[config.mk]
export PLATFORM = ihp-sg13g2
export DESIGN_NAME = dm_display_ctrl_flat
export DESIGN_NICKNAME = d
export VERILOG_FILES = /design/src/rtl/dm_display_ctrl_pkg.sv /design/src/rtl/dm_display_ctrl_if.sv /design/src/rtl/btn_debounce.sv /design/src/rtl/dm_display_ctrl.sv /design/src/flat_wrapper.sv
export SDC_FILE = /design/constraint.sdc
export NUM_CORES = 1
export LEC_CHECK = 0
export BUFFER_PORTS_ARGS = -buffer_cell sg13g2_buf_2
export CAP_MARGIN = 30
export CORE_ASPECT_RATIO = 0.5
export CORE_MARGIN = 20
export CORE_UTILIZATION = 30
export CTS_BUF_LIST = sg13g2_buf_2
export DETAILED_ROUTE_END_ITERATION = 8
export GPL_TIMING_DRIVEN = 1
export PLACE_DENSITY_LB_ADDON = 0.15
export SYNTH_ARGS = -nofsm -noshare
export SYNTH_HDL_FRONTEND = slang
export SYNTH_SLANG_ARGS = --single-unit
[constraint.sdc]
create_clock -name clk -period 1.9 [get_ports clk]
set_input_delay 0 -clock clk [delete_from_list [all_inputs] [get_ports clk]]
set_output_delay 0 -clock clk [all_outputs]
set_load 0.05 [all_outputs]
[src/rtl/dm_display_ctrl_pkg.sv]
// Shared types and constants for the data-memory debug front panel:
// debouncer state encoding, hex-to-7-segment table and blanking values.
package dm_display_ctrl_pkg;

    typedef enum logic [1:0] {
        IDLE,
        PRESS_WAIT,
        HELD,
        RELEASE_WAIT
    } dbnc_state_t;

    localparam logic [7:0] SEG_OFF = 8'hFF;
    localparam logic [7:0] AN_OFF  = 8'hFF;

    // Active-low {g,f,e,d,c,b,a}; entry 0 is the rightmost packed element.
    localparam logic [15:0][6:0] HEX_SEG = {
        7'h0E, 7'h06, 7'h21, 7'h46, 7'h03, 7'h08, 7'h10, 7'h00,
        7'h78, 7'h02, 7'h12, 7'h19, 7'h30, 7'h24, 7'h79, 7'h40
    };

endpackage

[src/rtl/dm_display_ctrl_if.sv]
// Board-side signal bundle: raw buttons, CPU show-port and 7-segment drive.
interface dm_display_ctrl_if;

    logic        btn_next;
    logic        btn_prev;
    logic [31:0] show_data;
    logic [31:0] show_addr;
    logic [7:0]  an;
    logic [7:0]  seg;

    modport master (
        input  btn_next, btn_prev, show_data,
        output show_addr, an, seg
    );

    modport slave (
        output btn_next, btn_prev, show_data,
        input  show_addr, an, seg
    );

endinterface

[src/rtl/btn_debounce.sv]
// Two-flop synchronizer plus press/release debouncer; emits one pulse per
// accepted press and never auto-repeats while the button stays down.
module btn_debounce
    import dm_display_ctrl_pkg::*;
#(
    parameter int unsigned DEBOUNCE_CYCLES = 1000000
) (
    input  logic clk,
    input  logic rst,
    input  logic btn,
    output logic pulse
);

    localparam int unsigned CNT_W = (DEBOUNCE_CYCLES > 1) ? $clog2(DEBOUNCE_CYCLES) : 1;
    localparam logic [CNT_W-1:0] CNT_LAST = CNT_W'(DEBOUNCE_CYCLES - 1);

    logic             sync_p0;
    logic             sync_p1;
    dbnc_state_t      state;
    dbnc_state_t      state_nxt;
    logic [CNT_W-1:0] cnt;
    logic [CNT_W-1:0] cnt_nxt;

    // Stage p0/p1: metastability guard for the asynchronous button level
    always_ff @(posedge clk or negedge rst) begin
        if (!rst) begin
            sync_p0 <= 1'b0;
            sync_p1 <= 1'b0;
        end else begin
            sync_p0 <= btn;
            sync_p1 <= sync_p0;
        end
    end

    always_ff @(posedge clk or negedge rst) begin
        if (!rst) begin
            state <= IDLE;
            cnt   <= '0;
        end else begin
            state <= state_nxt;
            cnt   <= cnt_nxt;
        end
    end

    always_comb begin
        state_nxt = state;
        cnt_nxt   = cnt;
        pulse     = 1'b0;
        case (state)
            IDLE: begin
                if (sync_p1) begin
                    state_nxt = PRESS_WAIT;
                    cnt_nxt   = '0;
                end
            end
            PRESS_WAIT: begin
                if (!sync_p1) begin
                    state_nxt = IDLE;
                    cnt_nxt   = '0;
                end else if (cnt == CNT_LAST) begin
                    pulse     = 1'b1;
                    state_nxt = HELD;
                    cnt_nxt   = '0;
                end else begin
                    cnt_nxt = cnt + CNT_W'(1);
                end
            end
            HELD: begin
                if (!sync_p1) begin
                    state_nxt = RELEASE_WAIT;
                    cnt_nxt   = '0;
                end
            end
            RELEASE_WAIT: begin
                // A bounce back high re-arms HELD so release chatter never re-triggers
                if (sync_p1) begin
                    state_nxt = HELD;
                    cnt_nxt   = '0;
                end else if (cnt == CNT_LAST) begin
                    state_nxt = IDLE;
                    cnt_nxt   = '0;
                end else begin
                    cnt_nxt = cnt + CNT_W'(1);
                end
            end
            default: begin
                state_nxt = IDLE;
                cnt_nxt   = '0;
            end
        endcase
    end

endmodule

[src/rtl/dm_display_ctrl.sv]
// DM debug front panel: button-stepped show address, tear-free snapshot of
// the returned word, and 8-digit multiplexed hex display.
module dm_display_ctrl
    import dm_display_ctrl_pkg::*;
#(
    parameter int unsigned DEBOUNCE_CYCLES = 1000000,
    parameter int unsigned SCAN_CYCLES     = 100000,
    parameter int unsigned ADDR_STEP       = 4,
    parameter int unsigned ADDR_LIMIT      = 32'h400
) (
    input  logic clk,
    input  logic rst,
    dm_display_ctrl_if.master dm
);

    localparam logic [31:0] STEP  = ADDR_STEP;
    localparam logic [31:0] LIMIT = ADDR_LIMIT;
    localparam int unsigned SCAN_W = (SCAN_CYCLES > 1) ? $clog2(SCAN_CYCLES) : 1;
    localparam logic [SCAN_W-1:0] SCAN_LAST = SCAN_W'(SCAN_CYCLES - 1);

    logic              next_pulse;
    logic              prev_pulse;
    logic [31:0]       show_addr;
    logic [31:0]       addr_nxt;
    logic [31:0]       addr_inc;
    logic              addr_chg;
    logic [1:0]        reload_cnt;
    logic              reload_fire;
    logic [31:0]       snap;
    logic [SCAN_W-1:0] scan_cnt;
    logic              scan_tick;
    logic [2:0]        idx;
    logic              frame_end;
    logic [3:0]        nibble;
    logic [7:0]        an;
    logic [7:0]        seg;

    btn_debounce #(.DEBOUNCE_CYCLES(DEBOUNCE_CYCLES)) u_dbnc_next (
        .clk   (clk),
        .rst   (rst),
        .btn   (dm.btn_next),
        .pulse (next_pulse)
    );

    btn_debounce #(.DEBOUNCE_CYCLES(DEBOUNCE_CYCLES)) u_dbnc_prev (
        .clk   (clk),
        .rst   (rst),
        .btn   (dm.btn_prev),
        .pulse (prev_pulse)
    );

    // Opposing pulses in the same cycle cancel out
    always_comb begin
        addr_inc = show_addr + STEP;
        addr_nxt = show_addr;
        if (next_pulse && !prev_pulse) begin
            addr_nxt = (addr_inc >= LIMIT) ? 32'h0 : addr_inc;
        end else if (prev_pulse && !next_pulse) begin
            addr_nxt = (show_addr == 32'h0) ? (LIMIT - STEP) : (show_addr - STEP);
        end
        addr_chg = (addr_nxt != show_addr);
    end

    assign scan_tick   = (scan_cnt == SCAN_LAST);
    assign frame_end   = scan_tick && (idx == 3'd7);
    assign reload_fire = (reload_cnt == 2'd1);
    assign nibble      = snap[4*idx +: 4];

    // Address register and reload timer; the 2-cycle delay lets a synchronous DM read settle
    always_ff @(posedge clk or negedge rst) begin
        if (!rst) begin
            show_addr  <= 32'h0;
            reload_cnt <= 2'd0;
        end else begin
            show_addr <= addr_nxt;
            if (addr_chg) begin
                reload_cnt <= 2'd2;
            end else if (reload_cnt != 2'd0) begin
                reload_cnt <= reload_cnt - 2'd1;
            end
        end
    end

    // Snapshot only at frame wrap or reload expiry so a frame never tears
    always_ff @(posedge clk or negedge rst) begin
        if (!rst) begin
            snap     <= 32'h0;
            scan_cnt <= '0;
            idx      <= 3'd0;
        end else begin
            if (frame_end || reload_fire) begin
                snap <= dm.show_data;
            end
            if (scan_tick) begin
                scan_cnt <= '0;
                idx      <= idx + 3'd1;
            end else begin
                scan_cnt <= scan_cnt + SCAN_W'(1);
            end
        end
    end

    // Output stage: decimal point on digit 4 splits the word into halves
    always_ff @(posedge clk or negedge rst) begin
        if (!rst) begin
            an  <= AN_OFF;
            seg <= SEG_OFF;
        end else begin
            an  <= ~(8'b1 << idx);
            seg <= {(idx == 3'd4) ? 1'b0 : 1'b1, HEX_SEG[nibble]};
        end
    end

    assign dm.show_addr = show_addr;
    assign dm.an        = an;
    assign dm.seg       = seg;

endmodule
[src/flat_wrapper.sv]
// flat-port wrapper written by rule: the top's interface ports become plain ports
module dm_display_ctrl_flat import dm_display_ctrl_pkg::*;
#(
    parameter int unsigned DEBOUNCE_CYCLES = 1000000,
    parameter int unsigned SCAN_CYCLES     = 100000,
    parameter int unsigned ADDR_STEP       = 4,
    parameter int unsigned ADDR_LIMIT      = 32'h400
)
  (clk, rst, dm_btn_next, dm_btn_prev, dm_show_data, dm_show_addr, dm_an, dm_seg);
  dm_display_ctrl_if dm_i ();
  input  logic clk;
  input  logic rst;
  input wire logic [$bits(dm_i.btn_next)-1:0] dm_btn_next;
  input wire logic [$bits(dm_i.btn_prev)-1:0] dm_btn_prev;
  input wire logic [$bits(dm_i.show_data)-1:0] dm_show_data;
  output wire logic [$bits(dm_i.show_addr)-1:0] dm_show_addr;
  output wire logic [$bits(dm_i.an)-1:0] dm_an;
  output wire logic [$bits(dm_i.seg)-1:0] dm_seg;
  assign dm_i.btn_next = dm_btn_next;
  assign dm_i.btn_prev = dm_btn_prev;
  assign dm_i.show_data = dm_show_data;
  assign dm_show_addr = dm_i.show_addr;
  assign dm_an = dm_i.an;
  assign dm_seg = dm_i.seg;
  dm_display_ctrl #(.DEBOUNCE_CYCLES(DEBOUNCE_CYCLES), .SCAN_CYCLES(SCAN_CYCLES), .ADDR_STEP(ADDR_STEP), .ADDR_LIMIT(ADDR_LIMIT)) u_core (.clk(clk), .rst(rst), .dm(dm_i));
endmodule
* Word level (Yosys, flattened, before mapping) *
Memories as Yosys holds them, arrays and structs flattened. A register that Yosys moved wholly into a read port is not among the register bits.
Cells that the tools add are included.

word-level totals
  register bits = 150
  bits in latches = 0
  RAM bits = 0
  memory bits (read-only) = 112
  input bits = 36
  logic and storage cells = 106
  memories kept = 1

memory list
  memory            words  width  read ports  clocked after memory_dff  write ports  line                    RTL
  (name not given)  16     7      1           1                         0            dm_display_ctrl.sv:110  seg <= {(idx == 3'd4) ? 1'b0 : 1'b1, HEX_SEG[nibble]};

operators by class
  add/subtract/negate cells = 7
  $mul = 0
  div/mod/pow operators = 0
  $lt $le $gt $ge = 2
  equality and inequality tests = 21
  shifts and indexed selects = 2
  muxes and demuxes = 41
  bitwise operators = 1
  reduce and logical (&&, ||, !) cells = 16

operators with widths
  operator                                                count
  2-to-1 mux 20 bit                                       10
  case mux 20 bit (4 select lines)                        2
  2-to-1 mux 32 bit                                       4
  adder 20 x 1 -> 20 bit (second input constant)          2
  equality test 20 bit (second input constant)            2
  adder 32 x 3 -> 32 bit (second input constant)          1
  >= comparator 32 x 11 -> 1 bit (second input constant)  1
  zero test 32 bit                                        1
  != test 32 bit                                          1
  indexed part select 32 x 6 -> 4 bit                     1
  subtractor 32 x 3 -> 32 bit (second input constant)     1
  2-to-1 mux 2 bit                                        14
  adder 17 x 1 -> 17 bit (second input constant)          1
  equality test 17 bit (second input constant)            1
  2-to-1 mux 17 bit                                       1
  case mux 2 bit (4 select lines)                         2
  != test 3 bit (second input constant)                   4
  equality test 2 bit (second input constant)             4
  != test 2 bit (second input constant)                   4
  NOT 8 bit                                               1
  AND reduction 4 bit                                     2
  left shift 1 x 3 -> 8 bit (first input constant)        1
  2-to-1 mux 1 bit                                        7
  2-to-1 mux 7 bit                                        1
  11 further kinds                                        21

* Longest topological paths before layout *
Gate-level depths: netlist of the first run.

  word-level depth = 10
  depth in mapped cells = 12

* Hierarchy *
A second synthesis of the first run with hierarchy kept.

second synthesis, totals
  cells, all modules = 826
  area total of the unflattened synthesis = 14243.8 sq um

by module, submodules not included
  module           instances  cells an instance  area an instance (sq um)  seq. area each (sq um)
  dm_display_ctrl  1          524                9497.9                    4947.9
  btn_debounce     2          151                2373.0                    1175.7

* Worst setup path before layout of the first run *
Ideal clock, no wire load.

  kind = reg-to-reg
  start point = register u_core.show_addr[3], in the netlist u_core.dm.show_addr[3]
  end point = register u_core.show_addr[4], in the netlist u_core.dm.show_addr[4]
  arrival time = 1716 ps
  data required time = 1776 ps
  slack = 60 ps
  stages on the path, launching flop included = 10
  cells stage by stage = dfrbpq_1 -> buf_16 -> and4_2 -> nand4_1 -> nor4_1 -> mux2_2 -> and3_1 -> buf_8 -> and4_1 -> or4_1

between the ends
  word-level cells in the longest chain between the ends = 4
  elaborated cells between the ends (all ways) = 8
  those cells by class = add/sub: 2; order compare: 1; mux: 4; reduce/logical: 1

RTL lines
  item                                                                        line                                          RTL
  start, declared                                                             dm_display_ctrl.sv:23                         logic [31:0] show_addr;
  start signal, assigned                                                      dm_display_ctrl.sv:75                         show_addr <= addr_nxt;
  adder 32 x 3 -> 32 bit, or another cell as far along                        dm_display_ctrl.sv:54                         addr_inc = show_addr + STEP;
  >= comparator 32 x 11 -> 1 bit / 2-to-1 mux 32 bit (equally long branches)  dm_display_ctrl.sv:57, dm_display_ctrl.sv:59
  2-to-1 mux 32 bit (on tied branches)                                        dm_display_ctrl.sv:57, dm_display_ctrl.sv:58
  2-to-1 mux 32 bit (*)                                                       dm_display_ctrl.sv:56                         if (next_pulse && !prev_pulse) begin
  net u_core.addr_nxt[4]                                                      dm_display_ctrl.sv:24                         logic [31:0] addr_nxt;

Mark *: on every way through the listed nets, which the timed path passes. The rest lies on a longest branch.
A chain may end at the register's enable or synchronous reset.

* Worst setup path in the final report of the first run *
  start point = register u_core.show_addr[4], in the netlist u_core.dm.show_addr[4]
  end point = register u_core.show_addr[8], in the netlist u_core.dm.show_addr[8]

Same word-level chain as after synthesis.

==> summary.txt, run 1 <==
Clocking
  • Skew-Pair Late Insertion Delay: 0.45 ns
  • Clk root buf: buf_2
  • H-tree levels: 5
  • TritonCTS clock tree: done
  • Clk slew on worst S/H paths: 0.07 ns
  • Clk sinks: approximately 150
  • TritonCTS Buffers: just under 50
  • Maximum clock insertion buffer count: 3

Logic synthesis
  • Synthesized instance count: 784
  • Post-synth net total: 820
  • Top FF cell, synth: dfrbpq_1
  • Syn_area_per_cell: 17.8 µm²
  • Yosys reg bits: 149
  • Yosys cell types: 37
  • Register area share after synthesis: 52.2%
  • Cell taking the most area after synthesis: dfrbpq_1
  • Warnings from Yosys: 1
  • Synth top area share: 52.2%
  • Top post-synthesis cells by area: dfrbpq_1 (52%), o21ai_1 (5.3%), mux2_1 (5.1%)
  • Mapped cell area: approximately 14000 µm²

Final layout
  • Net count, final: around 1000
  • Fill count: between 2000 and 3000
  • Area grow syn2layout: 14.1%
  • Finished Layout Cells: 997
  • Ant diodes: 0
  • Share of cells above drive strength 1: 15.7%

Place
  • Pre-CTS WS: 0.0792 ns
  • Final Wtd Congestion: 0.491
  • # placed instances: between 800 and 900
  • Detailed Place HPWL: 20400 µm
  • Number of port buffers: 83

Drt
  • # DRC: 0
  • Metal4 Wirelength: 277 µm
  • WL Metal3: 12300 µm
  • Initial DRC count: 171
  • Vias/cell: between 6 and 7
  • Via Count: 6131
  • Per-cell routed wire length: 27.1 µm
  • Final ANT Viol Nets: 0
  • DRT Pass-1 Iters: 4
  • Wl on Metal2: 14500 µm
  • WL final: roughly 27000 µm

Run
  • Max cap viols: 0

Pwr
  • Net Switching: 0.951 mW
  • Logic pwr share: under 10%
  • Power Internal: 4.87 mW
  • Switching share of total power: 16.3%
  • P_leak: around 1900 nW
  • Seq pwr share: 72.9%
  • Worst VDD drop: 0.00353 V
  • Clk pwr share: between 20% and 30%
  • Pwr dens: around 360 nW/µm²

STA
  • Unrepaired setup endpoints after global routing: false
  • Final slew viol count: 0
  • Max Freq: 568 MHz
  • Final setup vio count: 0
  • Worst Max-Slew Pin Slew: 0.393 ns
  • Hold slack: 0.112 ns
  • Setup TNS Final: 0 ns
  • Fin crit share: 92.7%
  • Final setup margin: 0.138 ns
  • Hold Vio Cnt, Final: 0
  • Max-fanout violation count: 1
  • Slew headroom: 84.3%
  • Setup Skew: ~0.02 ns
  • Minimum clock period: 1.76 ns

Worst setup path
  • Worst Setup EP: u_core.dm.show_addr[8]$_DFF_PN0_
  • FF-to-FF End: u_core.dm.show_addr[8]$_DFF_PN0_
  • Reg-to-reg startpoint: u_core.dm.show_addr[4]$_DFF_PN0_
  • Flop2flop setup slack: between 0.1 and 0.15 ns
  • CP required: 2.22 ns
  • Critical path start-end classification: reg -> reg
  • CP Launch Point: u_core.dm.show_addr[4]$_DFF_PN0_
  • CP startpoint kind: register
  • Worst endpoint data arrival time: 2.08 ns
  • Register-to-Register Path Depth: 8
  • Setup crit end kind: register
  • Worst-path maximum fanout: 7

Floorplanning
  • Total core area: 44900 µm²
  • # Taps: 0
  • Std cell rows: 39
  • # IOs: 84
  • Die height: 193 µm
  • Initial core utilization: 31.1%
  • Die width: 345 µm
  • Die area: 66500 µm²

GRT
  • Largest net degree at the start of global routing: 17
  • First-pass GRT wire length: 42200 µm
  • Vias in the first global route: 6595
  • Total congestion overflow: 0
  • Initial antenna violation count: 0
  • GR Util All Layers: 5.36%

Status
  • Outcome: finished, violations left
  • Violated checks: fanout limit

Worst hold path
  • Worst hold path class: in -> reg
==> flip-flops by register name (all words and copies together) (netlist names) <==
| signal | cells |
|---|---|
| u_core.dm.an | 7 |
| u_core.dm.seg | 8 |
| u_core.dm.show_addr | 32 |
| u_core.idx | 3 |
| u_core.reload_cnt | 2 |
| u_core.scan_cnt | 17 |
| u_core.snap | 32 |
| u_core.u_dbnc_next.cnt | 20 |
| u_core.u_dbnc_next.state | 2 |
| u_core.u_dbnc_next.sync_p0 | 1 |
| u_core.u_dbnc_next.sync_p1 | 1 |
| u_core.u_dbnc_prev.cnt | 20 |
| u_core.u_dbnc_prev.state | 2 |
| u_core.u_dbnc_prev.sync_p0 | 1 |
| u_core.u_dbnc_prev.sync_p1 | 1 |
==> stage by stage <==
| step | total power [mW] | instance area (µm²) | util (%) |
|---|---|---|---|
| finish | 5.82 | 16000 | 35.5 |
| global placement | 4.53 | 14800 | 33.0 |
| detailed placement | 4.53 | 14800 | 33.0 |
| CTS | 5.86 | 15900 | 35.4 |
| floorplan | 4.41 | 14000 | - |
| global route | 6.03 | 16000 | 35.5 |
==> worst min-delay path by stage <==
| stage | from | slack, ns | cells past startpoint | to |
|---|---|---|---|---|
| 3_5_place_dp | dm_btn_prev | 0.10 | 1 | u_core.u_dbnc_prev.sync_p0$_DFF_PN0_ |
| 4_1_cts | dm_btn_prev | 0.003 | 2 | u_core.u_dbnc_prev.sync_p0$_DFF_PN0_ |
| 5_1_grt | dm_show_data[10] | 0.03 | 3 | u_core.snap[10]$_DFFE_PN0P_ |
| 3_3_place_gp | dm_btn_prev | 0.10 | 1 | u_core.u_dbnc_prev.sync_p0$_DFF_PN0_ |
| 2_1_floorplan | dm_btn_next | 0.03 | 0 | u_core.u_dbnc_next.sync_p0$_DFF_PN0_ |
| 6_report | dm_show_data[22] | 0.11 | 3 | u_core.snap[22]$_DFFE_PN0P_ |
==> power groups by stage <==
stage               combinational (mW)  clock, mW  sequential, mW
global route                     0.279       1.52            4.24
detailed placement               0.212          0            4.32
floorplan                        0.106          0            4.31
CTS                              0.257       1.36            4.24
finish                           0.254       1.32            4.24
global placement                 0.213          0            4.31
==> cell families (layout without fill, tap and decap cells) <==
logic type	after synthesis	in the layout	synth area share [%]
XOR/XNOR	33	33	3.43
flip-flops	149	149	52.2
multiplexers	48	48	7.38
buffers and inverters	99	312	5.83
AND/OR/NAND/NOR	304	304	20.4
AO/OA/AOI/OAI	151	151	10.8
==> cell usage after synthesis, drive strengths merged (9+ instances only) <==
master	n
nand2	64
xor2	15
dfrbpq	149
nor3	30
o21ai	81
and4	13
and2	26
buf	55
nand4	17
nand2b	13
nor2b	10
inv	44
nor2	57
xnor2	18
nand3	25
a22oi	13
a21oi	28
nor4	15
nand3b	9
a21o	23
mux2	40
==> per-layer routing <==
layer   GRT usage (%)  share of wire, %
Metal2           12.7                54
Metal4              0               1.0
Metal5              0            0.0074
Metal3           9.12                45
==> what timing repair did <==
item                                    4_1_cts  5_1_grt
endpoints found under the setup margin        0        9
hold endpoints to repair                     45        2
resized for setup                             0        2
hold buffers                                 35        2
setup buffers                                 0        1
==> area by class of cell <==
cell class | instances | area [µm²] | share of cell area [%]
clock buffer | 49 | 445 | 2.79
inverter | 44 | 240 | 1.50
sequential | 149 | 7300 | 45.8
multi-input combinational | 536 | 5880 | 36.9
timing repair buffer | 208 | 2030 | 12.7
clock inverter | 11 | 59.9 | 0.375
==> placed cells by master, fill, tap and decap left out, drive strengths merged, types with 6 or more instances in the layout <==
cell         count
nand2b          13
or4              8
a221oi           6
dlygate4sd3     37
a21o            23
nor3            30
nand3b           9
and2            26
and4            13
mux2            40
nor2b           10
inv             55
nand4           17
xor2            15
xnor2           18
nand2           64
a21oi           28
nor4            15
and3             6
nand3           25
buf            220
mux4             8
nor2            57
or2              8
o21ai           81
a22oi           13
dfrbpq         149
==> critical path, stage by stage (launching register included) <==
cell      delay, ns
dfrbpq_1       0.27
and4_2         0.24
nand4_1        0.21
or3_1          0.19
a221oi_1       0.18
buf_1          0.16
a21o_1         0.15
and4_1         0.16
a21o_1         0.07
No activity file was read; power rests on OpenSTA's default activity.
==> run 2, diff against run 1 <==
- BUFFER_PORTS_ARGS: -buffer_cell sg13g2_buf_2 -> default
- DONT_BUFFER_PORTS: default -> 1
==> run 2 against run 1 <==
The flow still finishes with violations (fanout limit). Clock power about the same. Via count down 1.4%. Highest routed layer is now Metal4. Cell area decreased by 0.43%. Critical path depth rose by 2. Fmax fell by 1.7%. Combinational power increased by 2%. First-iteration DRC count is 23% higher. Register-to-register slack worse by 0.03 ns. Clock skew up 0.0044 ns. Total power barely moved. Non-clock buffer count down 42.
==> summary.txt, run 2 (same netlist as run 1, synthesis figures left out) <==
GRT
  • GR Util All Layers: 5.24%
  • Total congestion overflow: 0
  • Vias in the first global route: 6209
  • Largest net degree at the start of global routing: 150
  • Initial antenna violation count: 0
  • First-pass GRT wire length: about 40000 µm

Drt
  • Final ANT Viol Nets: 0
  • # DRC: 0
  • DRT Pass-1 Iters: 4
  • Vias/cell: 6.33
  • Per-cell routed wire length: approximately 29 µm
  • Via Count: 6046
  • WL final: 27200 µm
  • Initial DRC count: 210

Clocking
  • Skew-Pair Late Insertion Delay: ~0.45 ns
  • Maximum clock insertion buffer count: 3
  • Clk slew on worst S/H paths: roughly 0.060 ns
  • H-tree levels: 5
  • TritonCTS Buffers: 49
  • Clk root buf: buf_2
  • Clk sinks: 149
  • TritonCTS clock tree: done

Place
  • Final Wtd Congestion: 0.488
  • Number of port buffers: 0
  • Pre-CTS WS: 0.0882 ns
  • Area after DPL: 14100 µm²
  • Detailed Place HPWL: 18900 µm

STA
  • Final setup margin: 0.108 ns
  • Unrepaired setup endpoints after global routing: true
  • Final setup vio count: 0
  • Setup Skew: 0.0244 ns
  • Max Freq: about 560 MHz
  • Max-fanout violation count: 4
  • Setup TNS Final: 0 ns
  • Hold Vio Cnt, Final: 0
  • Fin crit share: 94.3%
  • Minimum clock period: 1.79 ns
  • Final slew viol count: 0
  • Slew headroom: 83.4%
  • Worst Max-Slew Pin Slew: roughly 0.42 ns

Pwr
  • P_leak: ~1900 nW
  • Logic pwr share: 4.5%
  • Switching share of total power: 16.2%
  • Power Internal: 4.88 mW
  • Total power: 5.82 mW
  • Seq pwr share: 72.9%
  • Clk pwr share: 22.7%
  • Pwr dens: 367 nW/µm²
  • Net Switching: 0.945 mW
  • Worst VDD drop: between 0.003 and 0.004 V

Floorplanning
  • # IOs: 84
  • Die area: roughly 67000 µm²
  • Initial core utilization: 31.1%
  • Total core area: about 45000 µm²
  • Die height: approximately 190 µm
  • # Taps: 0
  • Std cell rows: 39
  • Die width: 345 µm

Worst setup path
  • Critical path start-end classification: reg -> reg
  • CP required: 2.21 ns
  • Slowest Stage Delay on Critical Path: approximately 0.30 ns
  • Crit-path cells: nor4_2 -> nand4_1 -> or4_1 -> buf_2 -> and2_1 -> nor2_2 -> buf_8 -> buf_1 -> o21ai_1 -> o21ai_1
  • CP Launch Point: u_core.u_dbnc_prev.cnt[6]$_DFFE_PN0P_
  • CP startpoint kind: register
  • Critical path's most frequent cell: o21ai_1
  • Worst-path maximum fanout: 8
  • Setup crit end kind: register
  • Worst endpoint data arrival time: 2.10 ns
  • Reg-to-reg startpoint: u_core.u_dbnc_prev.cnt[6]$_DFFE_PN0P_
  • Slowest CP cell: or4_1

Run
  • Max cap viols: 0

Final layout
  • Multi-input gate area: 5880 µm²
  • Most frequent cells in the layout: dfrbpq_1 (149), buf_1 (89), o21ai_1 (81), dlygate4sd3_1 (64), nand2_1 (62)
  • Area grow syn2layout: 13.6%
  • Share of cells above drive strength 1: 7.96%
  • Fill count: 2833
  • Final design utilization: 35.3%
  • Ant diodes: 0
  • Cell area after layout: around 16000 µm²
  • Commonest non-fill, non-tap cell in the layout: dfrbpq_1
  • Sequential Area: 7300 µm²
  • Leading registers by flop count: u_core.dm.show_addr (32), u_core.snap (32)
  • Net count, final: 982

Worst hold path
  • Worst hold path class: in -> reg
  • Hold Crit Start: dm_show_data[13]

Status
  • Violated checks: fanout limit
  • Outcome: finished, violations left
## run 2: cell count changes in the layout (fill, tap and decap cells not counted), sizes merged
cell         previous run  this run
buf                   220       151
dlygate4sd3            37        64
## run 2: worst max-delay path, delay by kind of cell, from the launching register on
kind	cells	cell delay [ns]
AND/OR/NAND/NOR	5	0.98
buffers and inverters	3	0.32
flip-flops	1	0.24
AO/OA/AOI/OAI	2	0.13
## run 2: power groups by stage
stage          registers (mW)  logic, mW  clock network [mW]
6_report                 4.24      0.260                1.32
5_1_grt                  4.23      0.283                1.53
4_1_cts                  4.24      0.172                1.37
3_5_place_dp             4.31      0.125                   0
3_3_place_gp             4.31      0.124                   0
2_1_floorplan            4.31      0.106                   0
## run 2: cell type report
type                            instances  area share, %
Timing Repair Buffer                  166           12.3
Clock inverter                         11          0.377
Clock buffer                           49           2.80
Sequential cell                       149           46.0
Multi-Input combinational cell        536           37.0
Inverter                               44           1.51
## run 2: stage by stage
step,cells,hold slack (ns)
after floorplan,784,0.0322
after global placement,822,0.0325
after detailed placement,822,0.0325
after CTS,918,-0.285
after global routing,955,-0.00694
final,955,0.0692
## run 2: layer usage
metal / GRT usage, % / up-vias / routed length, µm / share of wire, %
Metal4: 0 / 0 / 403 / 1.5
Metal3: 8.84 / 77 / 12300 / 45
Metal5: 0 / - / 0 / 0
Metal1: - / 3184 / - / -
Metal2: 12.5 / 2785 / 14500 / 53
## run 2: final timing paths
| path | endpoint | slack, ns | depth (start not counted) |
|---|---|---|---|
| setup / recovery | u_core.dm.show_addr[19]$_DFF_PN0_ | 0.11 | 10 |
| hold / removal | u_core.snap[13]$_DFFE_PN0P_ | 0.07 | 2 |
| setup reg to reg | u_core.dm.show_addr[19]$_DFF_PN0_ | 0.11 | 10 |
| hold reg to reg | u_core.u_dbnc_next.sync_p1$_DFF_PN0_ | 0.20 | 0 |
| max in group asynchronous | u_core.u_dbnc_prev.cnt[16]$_DFFE_PN0P_ | 1.35 | 4 |
| min in group asynchronous | u_core.dm.an[5]$_DFF_PN1_ | 0.28 | 2 |
## run 2: what timing repair did
action	in CTS	in global routing
gates resized for setup	0	3
endpoints found under the hold margin	116	103
setup buffers	0	6
hold buffers	36	31
endpoints found under the setup margin	0	22
==> run 3, diff against run 2 <==
- GPL_TIMING_DRIVEN: 1 -> 0
==> run 3 against run 2 <==
The run still ends with fanout limit unresolved. Sequential power about the same. Non-clock buffer count up 6. Setup slack worse by 0.095 ns. Via count up 1.7%. Wire length up 5.6%. Die area unchanged. Critical endpoint is now u_core.dm.show_addr[4]$_DFF_PN0_.
==> summary.txt, run 3 (same netlist as run 1, synthesis figures left out) <==
GRT
  • Routing usage on Metal4: 0%
  • Metal3 GRT Util: between 9 and 10%
  • Total congestion overflow: 0
  • First-pass GRT wire length: around 44000 µm
  • Metal2 Usage GRT: 14.0%
  • Layer with the highest usage: Metal2
  • GR Util All Layers: 5.63%
  • Initial antenna violation count: 0
  • Largest net degree at the start of global routing: 150
  • Vias in the first global route: 6228

Drt
  • Vias/cell: 6.40
  • Via Count: 6146
  • WL final: 28800 µm
  • # DRC: 0
  • Metal4 Wirelength: 316 µm
  • DRT Pass-1 Iters: 4
  • Per-cell routed wire length: ~30 µm
  • Wl on Metal2: 15800 µm
  • Final ANT Viol Nets: 0
  • Initial DRC count: 261
  • WL Metal3: 12500 µm

Worst setup path
  • WP buf/inv: 5
  • Reg-to-reg startpoint: u_core.dm.show_addr[3]$_DFF_PN0_
  • CP startpoint kind: register
  • Worst path depth: 12
  • Critical path's most frequent cell: buf_16
  • Flop2flop setup slack: around 0.013 ns
  • Register-to-Register Path Depth: 12
  • Worst endpoint data arrival time: about 2.2 ns
  • Slowest CP cell: dfrbpq_2
  • Crit-path cells: buf_16 -> buf_16 -> and4_2 -> nand4_1 -> buf_4 -> or3_1 -> a221oi_1 -> buf_2 -> and3_1 -> buf_8 -> and4_1 -> or4_1
  • Worst-path maximum fanout: 7
  • Setup crit end kind: register
  • FF-to-FF End: u_core.dm.show_addr[4]$_DFF_PN0_
  • Slowest Stage Delay on Critical Path: 0.29 ns
  • Critical path start-end classification: reg -> reg
  • Cell family with most CP delay: simple AND/OR/NAND/NOR gates
  • CP required: 2.26 ns

STA
  • Hold slack: slightly above 0.2 ns
  • Unrepaired setup endpoints after global routing: true
  • Worst Max-Slew Pin Slew: approximately 0.42 ns
  • Setup Skew: 0.0270 ns
  • Minimum clock period: 1.89 ns
  • Final slew viol count: 0
  • Max-fanout violation count: 3
  • Hold Vio Cnt, Final: 0
  • Final setup vio count: 0
  • Fin crit share: 99.3%
  • Slew headroom: 83.2%
  • Max Freq: 530 MHz

Floorplanning
  • # IOs: 84
  • Die width: 345 µm
  • Die area: 66500 µm²
  • Die height: 193 µm
  • Total core area: approximately 45000 µm²
  • # Taps: 0
  • Initial core utilization: 31.1%
  • Std cell rows: 39

Place
  • Final Wtd Congestion: 0.487
  • Number of port buffers: 0
  • Detailed Place HPWL: 19700 µm

Final layout
  • Share of cells above drive strength 1: 14.2%
  • Ant diodes: 0
  • Area grow syn2layout: 16.6%
  • Most frequent cells in the layout: dfrbpq_1 (130), o21ai_1 (81), buf_2 (74), dlygate4sd3_1 (69), nand2_1 (62)
  • Net count, final: 988
  • Leading registers by flop count: u_core.dm.show_addr (32), u_core.snap (32)
  • Commonest non-fill, non-tap cell in the layout: dfrbpq_1

Worst hold path
  • Worst hold path class: reg -> reg
  • Hold Crit Start: u_core.u_dbnc_next.sync_p0$_DFF_PN0_
  • Hold depth: 0
  • WHS Endpoint: u_core.u_dbnc_next.sync_p1$_DFF_PN0_

Clocking
  • TritonCTS clock tree: done
  • H-tree levels: 5
  • Clk root buf: buf_2
  • TritonCTS Buffers: 49
  • Maximum clock insertion buffer count: 3
  • Skew-Pair Late Insertion Delay: 0.47 ns
  • Clk sinks: 149
  • Clk slew on worst S/H paths: 0.07 ns

Status
  • Violated checks: fanout limit
  • Outcome: finished, violations left

Run
  • Max cap viols: 0

Pwr
  • P_leak: 1890 nW
  • Total power: 5.83 mW
  • Worst VDD drop: 0.00425 V
  • Pwr dens: 358 nW/µm²
run 3: cell count changes in the layout (fill, tap and decap cells not counted), moves of 2 or more:
cell / previous run / this run
buf_1: 89 / 54
dfrbpq_1: 149 / 130
buf_8: 2 / 5
buf_4: 2 / 14
buf_2: 55 / 74
dlygate4sd3_1: 64 / 69
buf_16: 3 / 5
nor4_2: 4 / 8
nor4_1: 11 / 7
dfrbpq_2: 0 / 19
run 3: final cells by class:
cell class,count,area [µm²]
plain buffers,52,584
inverters,44,240
flip-flops and latches,149,7330
multi-input cells,536,5930
fillers,2822,28600
clock buffers,49,445
clock inverters,11,59.9
repair buffers,120,1710
run 3: worst register-to-register path: stages (launching register included):
cell and delay (ns):
dfrbpq_2 0.29, buf_16 0.12, buf_16 0.06, and4_2 0.18
nand4_1 0.12, buf_4 0.13, or3_1 0.15, a221oi_1 0.16
buf_2 0.13, and3_1 0.13, buf_8 0.09, and4_1 0.16
or4_1 0.08
run 3: power breakdown:
part | switching (mW) | internal, mW | total [mW]
Combinational | 0.136 | 0.136 | 0.272
Clock | 0.786 | 0.526 | 1.31
Sequential | 0.0206 | 4.23 | 4.25
Total | 0.943 | 4.89 | 5.83
run 3: per-stage QoR:
stage	cell area (µm²)	util, %	setup TNS (ns)	setup WS [ns]	std cells
floorplan	14000	-	0	0.0600	784
global placement	14000	31.1	-2.05	-0.286	784
detailed placement	14100	31.5	-14.46	-0.477	807
CTS	15800	35.1	0	0.00181	933
global route	16300	36.3	-0.249	-0.0593	961
finish	16300	36.3	0	0.0131	961
run 3: what timing repair did:
action | in CTS | in global routing
gates resized for setup | 34 | 24
endpoints found under the hold margin | 183 | 130
pin swaps | 6 | 8
setup buffers | 12 | 14
setup endpoints to repair | 64 | 54
hold buffers | 56 | 15
run 3: worst max path at each step:
stage                                     start                                to  slack (ns)
3_3_place_gp   u_core.dm.show_addr[3]$_DFF_PN0_  u_core.dm.show_addr[4]$_DFF_PN0_       -0.29
6_report       u_core.dm.show_addr[3]$_DFF_PN0_  u_core.dm.show_addr[4]$_DFF_PN0_        0.01
4_1_cts            u_core.scan_cnt[0]$_DFF_PN0_       u_core.snap[18]$_DFFE_PN0P_       0.002
3_5_place_dp   u_core.dm.show_addr[3]$_DFF_PN0_  u_core.dm.show_addr[4]$_DFF_PN0_       -0.48
2_1_floorplan  u_core.dm.show_addr[3]$_DFF_PN0_  u_core.dm.show_addr[4]$_DFF_PN0_        0.06
5_1_grt        u_core.dm.show_addr[3]$_DFF_PN0_  u_core.dm.show_addr[4]$_DFF_PN0_       -0.06
run 3: metal layers:
layer | share of wire (%) | vias to the layer above
Metal1 | - | 3187
Metal2 | 55 | 2872
Metal3 | 44 | 83
Metal4 | 1.1 | 4
Metal5 | 0.42 | -
